[src/rtl/cosinus_arbiter.sv]
// cosinus_arbiter
//
// Shares a single Cosinus datapath among NREQ requesters using round-robin
// arbitration. The winner's operands are latched and presented to the unit
// with a one-cycle start pulse. The arbiter then waits for the unit's ready
// flag. The captured result is returned to the winner together with a
// one-cycle one-hot ack.
//
// Build option: define COS_TIMEOUT_EN to add a WAIT-state watchdog. When the
// unit has not raised ready after TIMEOUT_CYCLES cycles in WAIT, the arbiter
// completes the transaction with rsp_result=0 and rsp_err=1. This option also
// adds the TIMEOUT_CYCLES parameter and the rsp_err port.
//
// Ports:
//   clk, rst          rising-edge clock, asynchronous active-high reset
//   req               per-requester request level
//   req_x, req_y      flattened operands, slice i = [i*W +: W]
//   ack               one-hot completion pulse, one cycle
//   rsp_result        result, valid while ack != 0
//   rsp_id            index of the acked requester
//   rsp_err           (COS_TIMEOUT_EN only) watchdog expiry flag, valid with ack
//   busy              high in every state except IDLE
//   cos_start         start pulse to the Cosinus unit
//   cos_x, cos_y      operands to the unit, stable from ISSUE through WAIT
//   cos_ready         unit done/idle flag
//   cos_result        unit result

module cosinus_arbiter #(
  parameter int NREQ = 4,
  parameter int XW   = 10,
  parameter int YW   = 8,
  parameter int RW   = 10
`ifdef COS_TIMEOUT_EN
  , parameter int TIMEOUT_CYCLES = 64
`endif
) (
  input  logic                   clk,
  input  logic                   rst,
  input  logic [NREQ-1:0]        req,
  input  logic [NREQ*XW-1:0]     req_x,
  input  logic [NREQ*YW-1:0]     req_y,
  output logic [NREQ-1:0]        ack,
  output logic [RW-1:0]          rsp_result,
  output logic [$clog2(NREQ)-1:0] rsp_id,
`ifdef COS_TIMEOUT_EN
  output logic                   rsp_err,
`endif
  output logic                   busy,
  output logic                   cos_start,
  output logic [XW-1:0]          cos_x,
  output logic [YW-1:0]          cos_y,
  input  logic                   cos_ready,
  input  logic [RW-1:0]          cos_result
);

  localparam int IW = $clog2(NREQ);

  typedef enum logic [2:0] {
    S_IDLE,
    S_ISSUE,
    S_ARM,
    S_WAIT,
    S_RESP
  } state_t;

  state_t          state_reg, state_next;
  logic [IW-1:0]   last_reg;      // most recent grant, arbitration starts after it
  logic [IW-1:0]   g_reg;         // requester owning the current transaction
  logic [RW-1:0]   result_reg;
  logic            grant_found;
  logic [IW-1:0]   grant_idx;
  logic            wait_done;

  logic [XW-1:0]   x_slice [NREQ];
  logic [YW-1:0]   y_slice [NREQ];

  // Unpack the flattened operand buses and build the one-hot ack.
  generate
    for (genvar gi = 0; gi < NREQ; gi++) begin : g_req
      assign x_slice[gi] = req_x[gi*XW +: XW];
      assign y_slice[gi] = req_y[gi*YW +: YW];
      assign ack[gi]     = (state_reg == S_RESP) && (g_reg == IW'(gi));
    end
  endgenerate

  // Round-robin pick: first set bit scanning last+1, last+2, ... modulo NREQ.
  // The scan ends at last itself, so a lone requester can be re-granted.
  always_comb begin
    int idx;
    grant_found = 1'b0;
    grant_idx   = last_reg;
    idx         = 0;
    for (int k = 1; k <= NREQ; k++) begin
      idx = int'(last_reg) + k;
      if (idx >= NREQ) begin
        idx = idx - NREQ;
      end
      if (!grant_found && req[idx[IW-1:0]]) begin
        grant_found = 1'b1;
        grant_idx   = idx[IW-1:0];
      end
    end
  end

`ifdef COS_TIMEOUT_EN
  localparam int CW = $clog2(TIMEOUT_CYCLES + 1);
  logic [CW-1:0] wait_cnt_reg;
  logic          timeout_hit;

  // wait_cnt_reg counts WAIT cycles already spent. Expiry at TIMEOUT_CYCLES-1
  // places ack exactly TIMEOUT_CYCLES cycles after WAIT entry.
  assign timeout_hit = (wait_cnt_reg == CW'(TIMEOUT_CYCLES - 1));
  assign wait_done   = cos_ready || timeout_hit;
`else
  assign wait_done   = cos_ready;
`endif

  // Next-state logic.
  always_comb begin
    state_next = state_reg;
    case (state_reg)
      S_IDLE:  if (grant_found) state_next = S_ISSUE;
      S_ISSUE: state_next = S_ARM;
      S_ARM:   state_next = S_WAIT;   // ready is ignored for this cycle
      S_WAIT:  if (wait_done) state_next = S_RESP;
      S_RESP:  state_next = S_IDLE;
      default: state_next = S_IDLE;
    endcase
  end

  always_ff @(posedge clk or posedge rst) begin
    if (rst) begin
      state_reg  <= S_IDLE;
      last_reg   <= IW'(NREQ - 1);
      g_reg      <= '0;
      result_reg <= '0;
      cos_x      <= '0;
      cos_y      <= '0;
`ifdef COS_TIMEOUT_EN
      wait_cnt_reg <= '0;
      rsp_err      <= 1'b0;
`endif
    end else begin
      state_reg <= state_next;
      case (state_reg)
        S_IDLE: begin
          if (grant_found) begin
            g_reg    <= grant_idx;
            last_reg <= grant_idx;
            cos_x    <= x_slice[grant_idx];
            cos_y    <= y_slice[grant_idx];
          end
        end
`ifdef COS_TIMEOUT_EN
        S_ARM: begin
          wait_cnt_reg <= '0;
        end
        S_WAIT: begin
          wait_cnt_reg <= wait_cnt_reg + 1'b1;
          if (cos_ready) begin
            result_reg <= cos_result;
            rsp_err    <= 1'b0;
          end else if (timeout_hit) begin
            result_reg <= '0;
            rsp_err    <= 1'b1;
          end
        end
`else
        S_WAIT: begin
          if (cos_ready) begin
            result_reg <= cos_result;
          end
        end
`endif
        default: ;
      endcase
    end
  end

  // Decoded from the state register so that an asynchronous reset clears
  // these outputs immediately.
  assign cos_start  = (state_reg == S_ISSUE);
  assign busy       = (state_reg != S_IDLE);
  assign rsp_result = result_reg;
  assign rsp_id     = g_reg;

endmodule

[config.mk]
export PLATFORM = ihp-sg13g2
export DESIGN_NAME = cosinus_arbiter
export DESIGN_NICKNAME = d
export VERILOG_FILES = /design/src/rtl/cosinus_arbiter.sv
export SDC_FILE = /design/constraint.sdc
export NUM_CORES = 1
export LEC_CHECK = 0
export BUFFER_PORTS_ARGS = -buffer_cell sg13g2_buf_2
export CAP_MARGIN = 20
export CORE_MARGIN = 22
export CORE_UTILIZATION = 40
export DETAILED_ROUTE_END_ITERATION = 7
export PLACE_DENSITY_LB_ADDON = 0.2
export SYNTH_ARGS = -nofsm -noshare
export SYNTH_HDL_FRONTEND = slang
export SYNTH_SLANG_ARGS = --single-unit
[constraint.sdc]
create_clock -name clk -period 1.85 [get_ports clk]
set_input_delay 0.37 -clock clk [delete_from_list [all_inputs] [get_ports clk]]
set_output_delay 0.37 -clock clk [all_outputs]
set_load 0.005 [all_outputs]
## Word level (Yosys, flattened, before mapping)

Index checks and enable logic that the tools add are counted.

| storage, ports and cells | value |
|---|---|
| flip-flop bits (word level) | 35 |
| word-level logic and storage cells | 78 |
| output and inout bits | 36 |

| operators by class | value |
|---|---|
| $add $sub $neg | 8 |
| mux-type cells | 29 |
| order comparisons | 9 |
| equality and inequality tests | 9 |
| reduce and logical (&&, ||, !) cells | 16 |
| bitwise logic cells | 1 |

Operators with widths:

| cell | count |
|---|---|
| 10-bit binary-select mux with 2-bit select | 1 |
| 10-bit two-way mux | 2 |
| 8-bit binary-select mux with 2-bit select | 1 |
| 2-bit two-way mux | 8 |
| 8-bit two-way mux | 2 |
| 3-bit greater-or-equal comparator, second input constant | 4 |
| 2-bit by 3-bit less-than comparator with 1-bit output, second input constant | 4 |
| 3-bit case mux with 4 select lines | 1 |
| 1-bit binary-select mux with 2-bit select | 4 |
| 1-bit two-way mux | 8 |
| 2-bit by 1-bit subtractor with 2-bit output, second input constant | 4 |
| 1-bit logical AND | 7 |
| 2-bit by 2-bit adder with 3-bit output, second input constant | 2 |
| 3-bit by 2-bit == test with 1-bit output, second input constant | 2 |
| 3-bit two-way mux | 2 |
| 2-bit AND reduction | 3 |
| 2-bit by 3-bit adder with 4-bit output, second input constant | 1 |
| 2-bit == test, second input constant | 2 |
| 4-bit by 3-bit greater-or-equal comparator with 1-bit output, second input constant | 1 |
| 2-bit != test, second input constant | 2 |
| 2-bit by 1-bit adder with 3-bit output, second input constant | 1 |
| 3-bit by 1-bit == test with 1-bit output, second input constant | 1 |
| 3-bit == test, second input constant | 1 |
| 1-bit zero test | 3 |
| other kinds (5) | 5 |

## Logic depth before layout (Yosys ltp)

Gate-level depths: netlist of the first run.

| logic depth | value |
|---|---|
| depth in word-level cells | 19 |
| depth in mapped cells | 8 |
| mapped depth without buffers | 6 |

## Worst setup path after synthesis of the first run

OpenSTA, ideal clock, no wires.

| timing path | value |
|---|---|
| path kind | input to register |
| start point | input req[2] |
| end point | register cos_y[3] |
| arrival | 1.088 ns |
| setup slack | 0.641 ns |
| cell stages on the path | 7 |
| path through | nand2b_1 > a21oi_1 > nor3_2 > buf_2 > mux2_1 > a22oi_1 > nand2_1 |

| on the way | value |
|---|---|
| word-level cells in the longest chain between the ends | 16 |
| elaborated cells on any way between the ends | 27 |

RTL lines:

| element | line | source |
|---|---|---|
| start: declaration | 39 | `input logic [NREQ-1:0] req,` |
| 1-bit binary-select mux with 2-bit select | 98 | `if (!grant_found && req[idx[IW-1:0]]) begin` |
| 1-bit two-way mux (implied by the code) | 98 |  |
| 1-bit two-way mux | 98 |  |
| 1-bit zero test | 98 |  |
| 1-bit logical AND | 98 |  |
| 1-bit two-way mux | 98 |  |
| 1-bit zero test | 98 |  |
| 1-bit logical AND | 98 |  |
| 1-bit two-way mux | 98 |  |
| 1-bit zero test | 98 |  |
| 1-bit logical AND | 98 |  |
| 2-bit two-way mux | 98 |  |
| 2-bit NOT with 3-bit output (implied by the code) | 151 | `cos_y <= y_slice[grant_idx];` |
| 8-bit binary-select mux with 2-bit select | 151 |  |
| 8-bit two-way mux (implied by the code) (2 in a row) | 151 |  |
| end signal: assignment | 151 |  |
| end: declaration | 51 | `output logic [YW-1:0] cos_y,` |

Parallel ways exist; a longest one is shown, timed or not. The select of a mux whose other input is x is not followed.
A chain may end at the register's enable or synchronous reset.

## Worst setup path after layout of the first run

| timing path | value |
|---|---|
| start point | input req[2] |
| end point | register cos_x[6] |

| on the way | value |
|---|---|
| word-level cells in the longest chain between the ends | 16 |
| elaborated cells on any way between the ends | 27 |

RTL lines:

| element | line | source |
|---|---|---|
| 1-bit binary-select mux with 2-bit select | 98 |  |
| 1-bit two-way mux (implied by the code) | 98 |  |
| 1-bit two-way mux | 98 |  |
| 1-bit zero test | 98 |  |
| 1-bit logical AND | 98 |  |
| 1-bit two-way mux | 98 |  |
| 1-bit zero test | 98 |  |
| 1-bit logical AND | 98 |  |
| 1-bit two-way mux | 98 |  |
| 1-bit zero test | 98 |  |
| 1-bit logical AND | 98 |  |
| 2-bit two-way mux | 98 |  |
| 2-bit NOT with 3-bit output (implied by the code) | 150 | `cos_x <= x_slice[grant_idx];` |
| 10-bit binary-select mux with 2-bit select | 150 |  |
| 10-bit two-way mux (implied by the code) (2 in a row) | 150 |  |
| end signal: assignment | 150 |  |
| end: declaration | 50 | `output logic [XW-1:0] cos_x,` |

Parallel ways exist; a longest one is shown, timed or not. The select of a mux whose other input is x is not followed.

==> results.toml, run 1 <==
[power]
p_per_area_nw_per_um2 = 689
p_sw_uw = 894
combPwrFrac_pct = 39.1
p_sw_share_pct = 26.5
clockPowerShare_pct = 11.0
seqPwrFrac_pct = 49.9
p_int_mw = 2.48
p_leak_nw = 257
ir_worst_vdd_mv = 7.69

[route]
routed-wl-metal4_microns = 47
drtPass1Iterations = 4
route.detailed.drc = 0
drt-total-wl_microns = 9660
drt_iter0_markers = 52
vias = 1822
wl_metal2_microns = 5390
wire_per_inst_microns = 28.6
drtAntennaViolNets = 0
via_per_inst = 5.39
route.metal3.wl_microns = 4220

[sta]
slew_viol_final = 0
fin_ws_ps = 555
hold_viol_final = 0
drv_fanout = 0
tightest_slew_ps = 247
rsz0062_at_grt = "false"
fmax_mhz = 772
timing.final.crit_share_pct = 70.0
max_slew_margin_pct = 90.1
timing.setup.tns_ps = 0
setup_viol = 0
finClkSkew_ps = 2.51
period_minus_slack_ps = 1290

[setup_path]
ff2ff_path_depth = 7
crit_family = "buffers and inverters"
end_kind = "flop"
r2r_end = "cos_y[7]$_DFFE_PP0P_"
path_buf_inv = 3
crit_required_ps = 1960
path_common_cell = "buf_2"
max_stage_delay_ps = 190
crit_chain = "buf_2 > nand2b_1 > a21oi_1 > nor3_2 > buf_1 > buf_2 > mux2_1 > a22oi_1 > nand2_1"
crit_fanout = 8
reg2reg_slack_ps = 560
reg2reg_from = "state_reg[1]$_DFFE_PP0P_"
critPathArrivalTime_ps = 1410
worst-setup-path-type = "input port to flop"
cp-start-kind = "input port"
cpMaxStageDelayCell = "buf_1"

[logic_synthesis]
yosysSeqAreaShare_pct = 47.6
synth_compound_area_share_pct = 7.79
synth_area_per_cell_sq_um = 19.1
synthXorXnorAreaFrac_pct = 0
yosys.area_share.simple_pct = 15.7
ys_warn_count = 1
synth_comb_area_leader = "multiplexers"
netlist_area_sq_um = 3600
muxShareOfSynthArea_pct = 23.7
ys_ff_latch = 35
syn-instance-count = 189
syn_nets = 278
synth.distinct_cells = 23
synth_ff_type = "dfrbpq_1"

[clock_tree]
htree_levels = 3
cts_setup_buffers = 0
clockRootBuffer = "buf_4"
cts_resized = 0
insertion_delay_ps = 230
clockBufferDepth = 2
cts_inserted_buffers = 9
hold_buffers = 0
cts.sinks = 35
cts_tree = "built"
clkTransAtPathRegs_ps = 40

[floorplan]
rows = 24
n_tap_cell = 0
dieArea_sq_um = 19300
die_w_microns = 139
die_y_microns = 139
core_area_sq_um = 8580
top_level_ports = 125
initial_core_util_pct = 42.0

[layout]
area_delta_synth_final_pct = 35.8
layout.nets = 424
antenna_cells = 0
nFillCells = 499
final_layout_size_suffix_gt1_share_pct = 45.0

[min_path]
min_from = "state_reg[2]$_DFFE_PP0P_"
holdPathStages = 1
hold_path.class = "flop to flop"
hold_end = "state_reg[0]$_DFFE_PP0P_"

[placed_design]
place_ws_ps = 323
gp_congestion = 0.602
place_hpwl_microns = 8120
io_buffers = 124

[global_routing]
grt_pass1_vias = 1962
overflow = 0
grt_pass1_wl_microns = 14000
antenna_found_initial = 0
grt_start_max_net_pins = 9
track_usage_pct = 6.84

[run_status]
run_status = "completed"

[run]
max_cap_violations = 0
worst max path at each step:
| stage | cells past startpoint | end | start | slack, ps |
|---|---|---|---|---|
| floorplan | 7 | cos_y[3]$_DFFE_PP0P_ | req[2] | 640 |
| global placement | 8 | cos_y[7]$_DFFE_PP0P_ | req[0] | 350 |
| detailed placement | 9 | cos_x[7]$_DFFE_PP0P_ | req[2] | 320 |
| CTS | 7 | cos_y[7]$_DFFE_PP0P_ | state_reg[1]$_DFFE_PP0P_ | 530 |
| global route | 7 | cos_y[7]$_DFFE_PP0P_ | state_reg[1]$_DFFE_PP0P_ | 440 |
| finish | 9 | cos_x[6]$_DFFE_PP0P_ | req[2] | 560 |
routing by layer:
layer	global-route usage, %	part of all wire [%]
Metal2	17.6	56
Metal4	0	0.49
Metal3	10.6	44
Metal5	0	0
power by group through the flow:
stage	logic, mW	registers [mW]	clock network (mW)
after global placement	1.31	1.69	0
after detailed placement	1.34	1.70	0
after floorplan	0.911	1.67	0
after CTS	1.34	1.69	0.380
after global routing	1.44	1.72	0.413
final	1.32	1.68	0.371
cell families (layout without fill, tap and decap cells):
logic type,after synthesis,in the layout
buffers and inverters,16,165
AOI/OAI and AO/OA,27,27
muxes,47,47
DFF,35,35
and+or+nand+nor,64,64
placed cells by master (no fill, tap or decap), drive strengths merged:
cell,instances
and2,1
dfrbpq,35
o21ai,1
and3,2
a21oi,7
or2,2
a21o,1
a22oi,18
buf,155
inv,10
nor2,8
nor3,7
nand2,39
nand3,1
mux2,47
nand2b,4
metrics by stage:
stage                     std cells  cell area, sq um  power, mW  hold WS, ps  util, %
after floorplan                 189              3600       2.58          275        -
after global placement          324              4730       3.00          298     55.2
after detailed placement        324              4730       3.03          299     55.2
after CTS                       338              4890       3.40          308     57.0
after global routing            338              4890       3.57          311     57.0
final                           338              4890       3.37          311     57.0
cell type report:
cell class	instances	area, sq um	area share [%]
sequential	35	1710	35.1
multi-input combinational	138	1700	34.8
timing repair buffer	146	1290	26.4
clock buffer	9	131	2.67
clock inverter	5	27.2	0.556
inverter	5	27.2	0.556
cell usage after synthesis (all sizes together) (2+ instances only):
master | number | area (sq um)
nor2 | 8 | 65.3
mux2 | 47 | 853
inv | 5 | 27.2
a21oi | 7 | 63.5
a22oi | 18 | 195
dfrbpq | 35 | 1710
nand2b | 4 | 41.7
and3 | 2 | 25.4
nor3 | 7 | 78.0
buf | 11 | 161
or2 | 2 | 18.1
nand2 | 39 | 319
No activity file was read; power rests on OpenSTA's default activity.
==> run 2, diff against run 1 <==
- clock period: 1.85 -> 1.2 ns (I/O delays scaled with it)
==> run 2 against run 1 <==
  * Critical endpoint is now cos_y[5]$_DFFE_PP0P_
  * Power grew 62%
  * Largest power group unchanged
  * Die area did not move
  * Worst setup slack got worse by 480 ps
  * Global-route usage shrank 0.099 points
  * Largest cell class unchanged
  * Critical path depth down 1
  * Non-clock buffer count increased by 10
  * Wire length fell by 0.53%
  * Cell area increased by 4.5%
  * Critical path type is now flop to flop
  * Flip-flop and latch count stayed put
  * Clock power up 51%
==> results.toml, run 2 (same netlist as run 1, synthesis figures left out) <==
[run_status]
run_status = "completed"

[power]
p_per_area_nw_per_um2 = 1070
finalPower_mw = 5.45
p_leak_nw = 251
seqPwrFrac_pct = 47.7
clockPowerShare_pct = 10.3
p_sw_share_pct = 26.1
combPwrFrac_pct = 42.0
p_int_mw = 4.03
p_sw_mw = 1.42
ir_worst_vdd_mv = 8.27

[route]
route.detailed.drc = 0
route.metal3.wl_microns = 4030
drt-total-wl_microns = 9610
drt_iter0_markers = 61
wl_metal2_microns = 5450
routed-wl-metal4_microns = 114
via_per_inst = 5.29
drtAntennaViolNets = 0
drtPass1Iterations = 4
vias = 1842
wire_per_inst_microns = 27.6

[layout]
design_area_sq_um = 5110
final_cell_mix = "buf_2, mux2_1, dfrbpq_1"
final_common_cell = "buf_2"
layout.nets = 434
final_layout_size_suffix_gt1_share_pct = 47.4
area_delta_synth_final_pct = 41.8
nFillCells = 487
antenna_cells = 0

[setup_path]
end_kind = "flop"
worst-setup-path-type = "flop to flop"
critPathArrivalTime_ps = 1230
crit_family = "simple AND/OR/NAND/NOR gates"
crit_required_ps = 1300
crit_fanout = 8
path_depth = 8
max_stage_delay_ps = 200
crit_chain = "nand2_2 > a21oi_2 > nor3_2 > buf_8 > buf_8 > mux2_1 > a22oi_1 > nand2_1"
path_common_cell = "buf_8"
cpMaxStageDelayCell = "dfrbpq_2"
path_buf_inv = 2
cp-start-kind = "flop"
ff2ff_path_depth = 8

[global_routing]
grt_start_max_net_pins = 9
overflow = 0
grt_pass1_vias = 2026
grt_pass1_wl_microns = 14000
antenna_found_initial = 0
track_usage_pct = 6.74

[clock_tree]
clkTransAtPathRegs_ps = 40
htree_levels = 3
hold_buffers = 0
cts_tree = "built"
clockBufferDepth = 2
cts.sinks = 35
clockRootBuffer = "buf_4"
insertion_delay_ps = 220
cts_inserted_buffers = 9

[sta]
drv_fanout = 0
timing.final.crit_share_pct = 93.9
timing.setup.tns_ps = 0
setup_viol = 0
fin_ws_ps = 73.0
hold_viol_final = 0
slew_viol_final = 0
period_minus_slack_ps = 1130
fmax_mhz = 887
max_slew_margin_pct = 91.7
tightest_slew_ps = 208
finClkSkew_ps = 4.48

[min_path]
hold_path.class = "input port to flop"
holdPathStages = 2

[placed_design]
place_ws_ps = -76.0
gp_congestion = 0.612
io_buffers = 124
dpl_cell_area_sq_um = 4900
place_hpwl_microns = 8050

[floorplan]
core_area_sq_um = 8580
dieArea_sq_um = 19300
n_tap_cell = 0
rows = 24
top_level_ports = 125
die_w_microns = 139
die_y_microns = 139
initial_core_util_pct = 42.0

[run]
max_cap_violations = 0
run 2: stage by stage:
stage | instances | util [%] | hold WS [ps]
after floorplan | 189 | - | 275
after global placement | 332 | 57.1 | 303
after detailed placement | 332 | 57.1 | 303
after CTS | 346 | 59.0 | 198
after global routing | 348 | 59.6 | 189
final | 348 | 59.6 | 208
run 2: what timing repair did:
action                                  in CTS  in global routing
endpoints found under the setup margin       0                 12
resized for setup                            0                  7
setup buffers                                0                  2
hold endpoints to repair                     0                  0
run 2: final timing paths:
kind,startpoint,to,slack [ps]
min reg2reg,state_reg[2]$_DFFE_PP0P_,state_reg[0]$_DFFE_PP0P_,310
min in group asynchronous,rst,rsp_result[9]$_DFFE_PP0P_,390
max,last_reg[0]$_DFFE_PP1P_,cos_y[5]$_DFFE_PP0P_,70
min,cos_result[3],rsp_result[3]$_DFFE_PP0P_,210
max reg2reg,last_reg[0]$_DFFE_PP1P_,cos_y[5]$_DFFE_PP0P_,70
max in group asynchronous,rst,cos_y[3]$_DFFE_PP0P_,540
run 2: area by class of cell:
type,instances,area [sq um],share of cell area [%]
Clock buffer,9,131,2.56
Clock inverter,5,27.2,0.533
Inverter,5,27.2,0.533
Sequential cell,35,1720,33.6
Timing Repair Buffer,156,1490,29.2
Multi-Input combinational cell,138,1720,33.6
run 2: per-layer routing:
metal	GRT usage, %	part of all wire (%)
Metal5	0	0.18
Metal4	0	1.2
Metal3	10.3	42
Metal2	17.6	57
run 2: power groups by stage:
stage	logic (mW)	registers (mW)	clock network, mW
detailed placement	2.24	2.61	0
global placement	2.22	2.60	0
finish	2.29	2.60	0.562
CTS	2.25	2.59	0.575
floorplan	1.40	2.58	0
global route	2.51	2.65	0.618
==> run 3, diff against run 2 <==
- CORE_UTILIZATION: 40 -> 35
- SETUP_SLACK_MARGIN: not set -> 0.5
==> run 3 against run 2 <==
  * Clock power grew 3.7%
  * Sequential power is essentially flat
  * Flip-flop and latch count is the same
  * Wire length grew 4.5%
  * Sequential share of layout area shrank 2.8 points
  * Global-route usage shrank 0.34 points
  * First-iteration DRC count grew 6.6%
  * Core utilization shrank 2.8 points
  * Critical path type unchanged
  * Largest cell class is now non-clock buffers
==> results.toml, run 3 (same netlist as run 1, synthesis figures left out) <==
[global_routing]
grt_start_max_net_pins = 9
track_usage_pct = 6.40
overflow = 0
antenna_found_initial = 0
grt_pass1_vias = 2077
grt_pass1_wl_microns = 14600

[setup_path]
startpoint = "last_reg[0]$_DFFE_PP1P_"
path_buf_inv = 3
r2r_end = "cos_y[2]$_DFFE_PP0P_"
cp-endpoint = "cos_y[2]$_DFFE_PP0P_"
worst-setup-path-type = "flop to flop"
cp-start-kind = "flop"
crit_chain = "nand2_2 > a21oi_2 > nor3_2 > buf_2 > buf_8 > buf_2 > mux2_1 > a22oi_1 > nand2_1"
reg2reg_from = "last_reg[0]$_DFFE_PP1P_"
ff2ff_path_depth = 9
crit_fanout = 4
critPathArrivalTime_ps = 1210
cpMaxStageDelayCell = "dfrbpq_2"
path_common_cell = "buf_2"
reg2reg_slack_ps = 90
end_kind = "flop"
max_stage_delay_ps = 210
crit_family = "buffers and inverters"
path_depth = 9
crit_required_ps = 1300

[clock_tree]
clockBufferDepth = 2
clockRootBuffer = "buf_4"
cts.sinks = 35
clkTransAtPathRegs_ps = 40
htree_levels = 3
cts_tree = "built"
insertion_delay_ps = 220
cts_inserted_buffers = 9

[layout]
post-route-util_pct = 56.8
final_cell_mix = "buf_2, buf_1, mux2_1"
area_delta_synth_final_pct = 56.9
regArea_sq_um = 1740
antenna_cells = 0
multi_input_area_sq_um = 1770
final_common_cell = "buf_2"
layout.nets = 474
final_cells = 390
final_layout_size_suffix_gt1_share_pct = 51.5
nFillCells = 590

[sta]
fmax_mhz = 901
tightest_slew_ps = 231
setup_viol = 0
hold_viol_final = 0
timing.final.crit_share_pct = 92.5
fin_ws_ps = 90.1
finClkSkew_ps = 7.67
drv_fanout = 0
max_slew_margin_pct = 90.8
period_minus_slack_ps = 1110
rsz0062_at_grt = "true"
slew_viol_final = 0
timing.setup.tns_ps = 0

[floorplan]
core_area_sq_um = 9950
die_y_microns = 145
dieArea_sq_um = 21200
initial_core_util_pct = 36.2
n_tap_cell = 0
top_level_ports = 125
rows = 26
die_w_microns = 145

[route]
via_per_inst = 4.93
vias = 1922
drt_iter0_markers = 65
wl_metal2_microns = 6180
route.metal3.wl_microns = 3800
drtAntennaViolNets = 0
route.detailed.drc = 0
wire_per_inst_microns = 25.7
drtPass1Iterations = 4
drt-total-wl_microns = 10000
top_layer = "Metal4"
routed-wl-metal4_microns = 52

[placed_design]
placed_cells = 334
gp_congestion = 0.561
io_buffers = 124
place_hpwl_microns = 8230
place_ws_ps = -63.9

[run]
max_cap_violations = 0

[power]
ir_worst_vdd_mv = 14.8
p_per_area_nw_per_um2 = 1070
p_leak_nw = 305
finalPower_mw = 6.07

[run_status]
run_status = "completed"

[min_path]
hold_path.class = "input port to flop"
## run 3: how the worst min path moves through the flow
stage,start,to,slack (ps),depth (start not counted)
3_5_place_dp,state_reg[2]$_DFFE_PP0P_,state_reg[0]$_DFFE_PP0P_,280,1
6_report,cos_result[6],rsp_result[6]$_DFFE_PP0P_,210,2
5_1_grt,cos_result[1],rsp_result[1]$_DFFE_PP0P_,190,2
3_3_place_gp,state_reg[2]$_DFFE_PP0P_,state_reg[0]$_DFFE_PP0P_,280,1
4_1_cts,cos_result[1],rsp_result[1]$_DFFE_PP0P_,190,2
2_1_floorplan,state_reg[2]$_DFFE_PP0P_,state_reg[0]$_DFFE_PP0P_,260,1
## run 3: power breakdown
part | total [mW] | internal (mW) | switching (mW)
clock | 0.583 | 0.306 | 0.277
combinational | 2.85 | 1.78 | 1.07
sequential | 2.63 | 2.42 | 0.216
## run 3: worst reg2reg max path, stage delays in order (launching register included)
cell and delay (ps):
dfrbpq_2 210, nand2_2 50, a21oi_2 60, nor3_2 110, buf_2 120, buf_8 90, buf_2 80, mux2_1 160
a22oi_1 70, nand2_1 50
## run 3: per-layer routing
metal | vias to the layer above | global-route usage, %
Metal3 | 13 | 9.05
Metal5 | - | 0
Metal4 | 0 | 0
Metal2 | 813 | 17.7
Metal1 | 1096 | -
## run 3: through the flow
stage / instance area (sq um) / hold WS (ps)
5_1_grt: 5650 / 189
2_1_floorplan: 3700 / 256
6_report: 5650 / 207
4_1_cts: 5490 / 193
3_3_place_gp: 4900 / 279
3_5_place_dp: 4900 / 275
## run 3: area by class of cell
type,instances,share of cell area [%]
inverter,5,0.642
clock buffer,11,2.57
clock inverter,5,0.481
multi-input combinational,138,31.4
sequential,35,30.7
timing repair buffer,196,34.2
## run 3: what timing repair did
action | CTS | global route
setup buffers | 29 | 11
hold buffers | 0 | 0
setup endpoints to repair | 69 | 70
pin swaps | 15 | 16
resized for setup | 30 | 22
hold endpoints to repair | 0 | 0
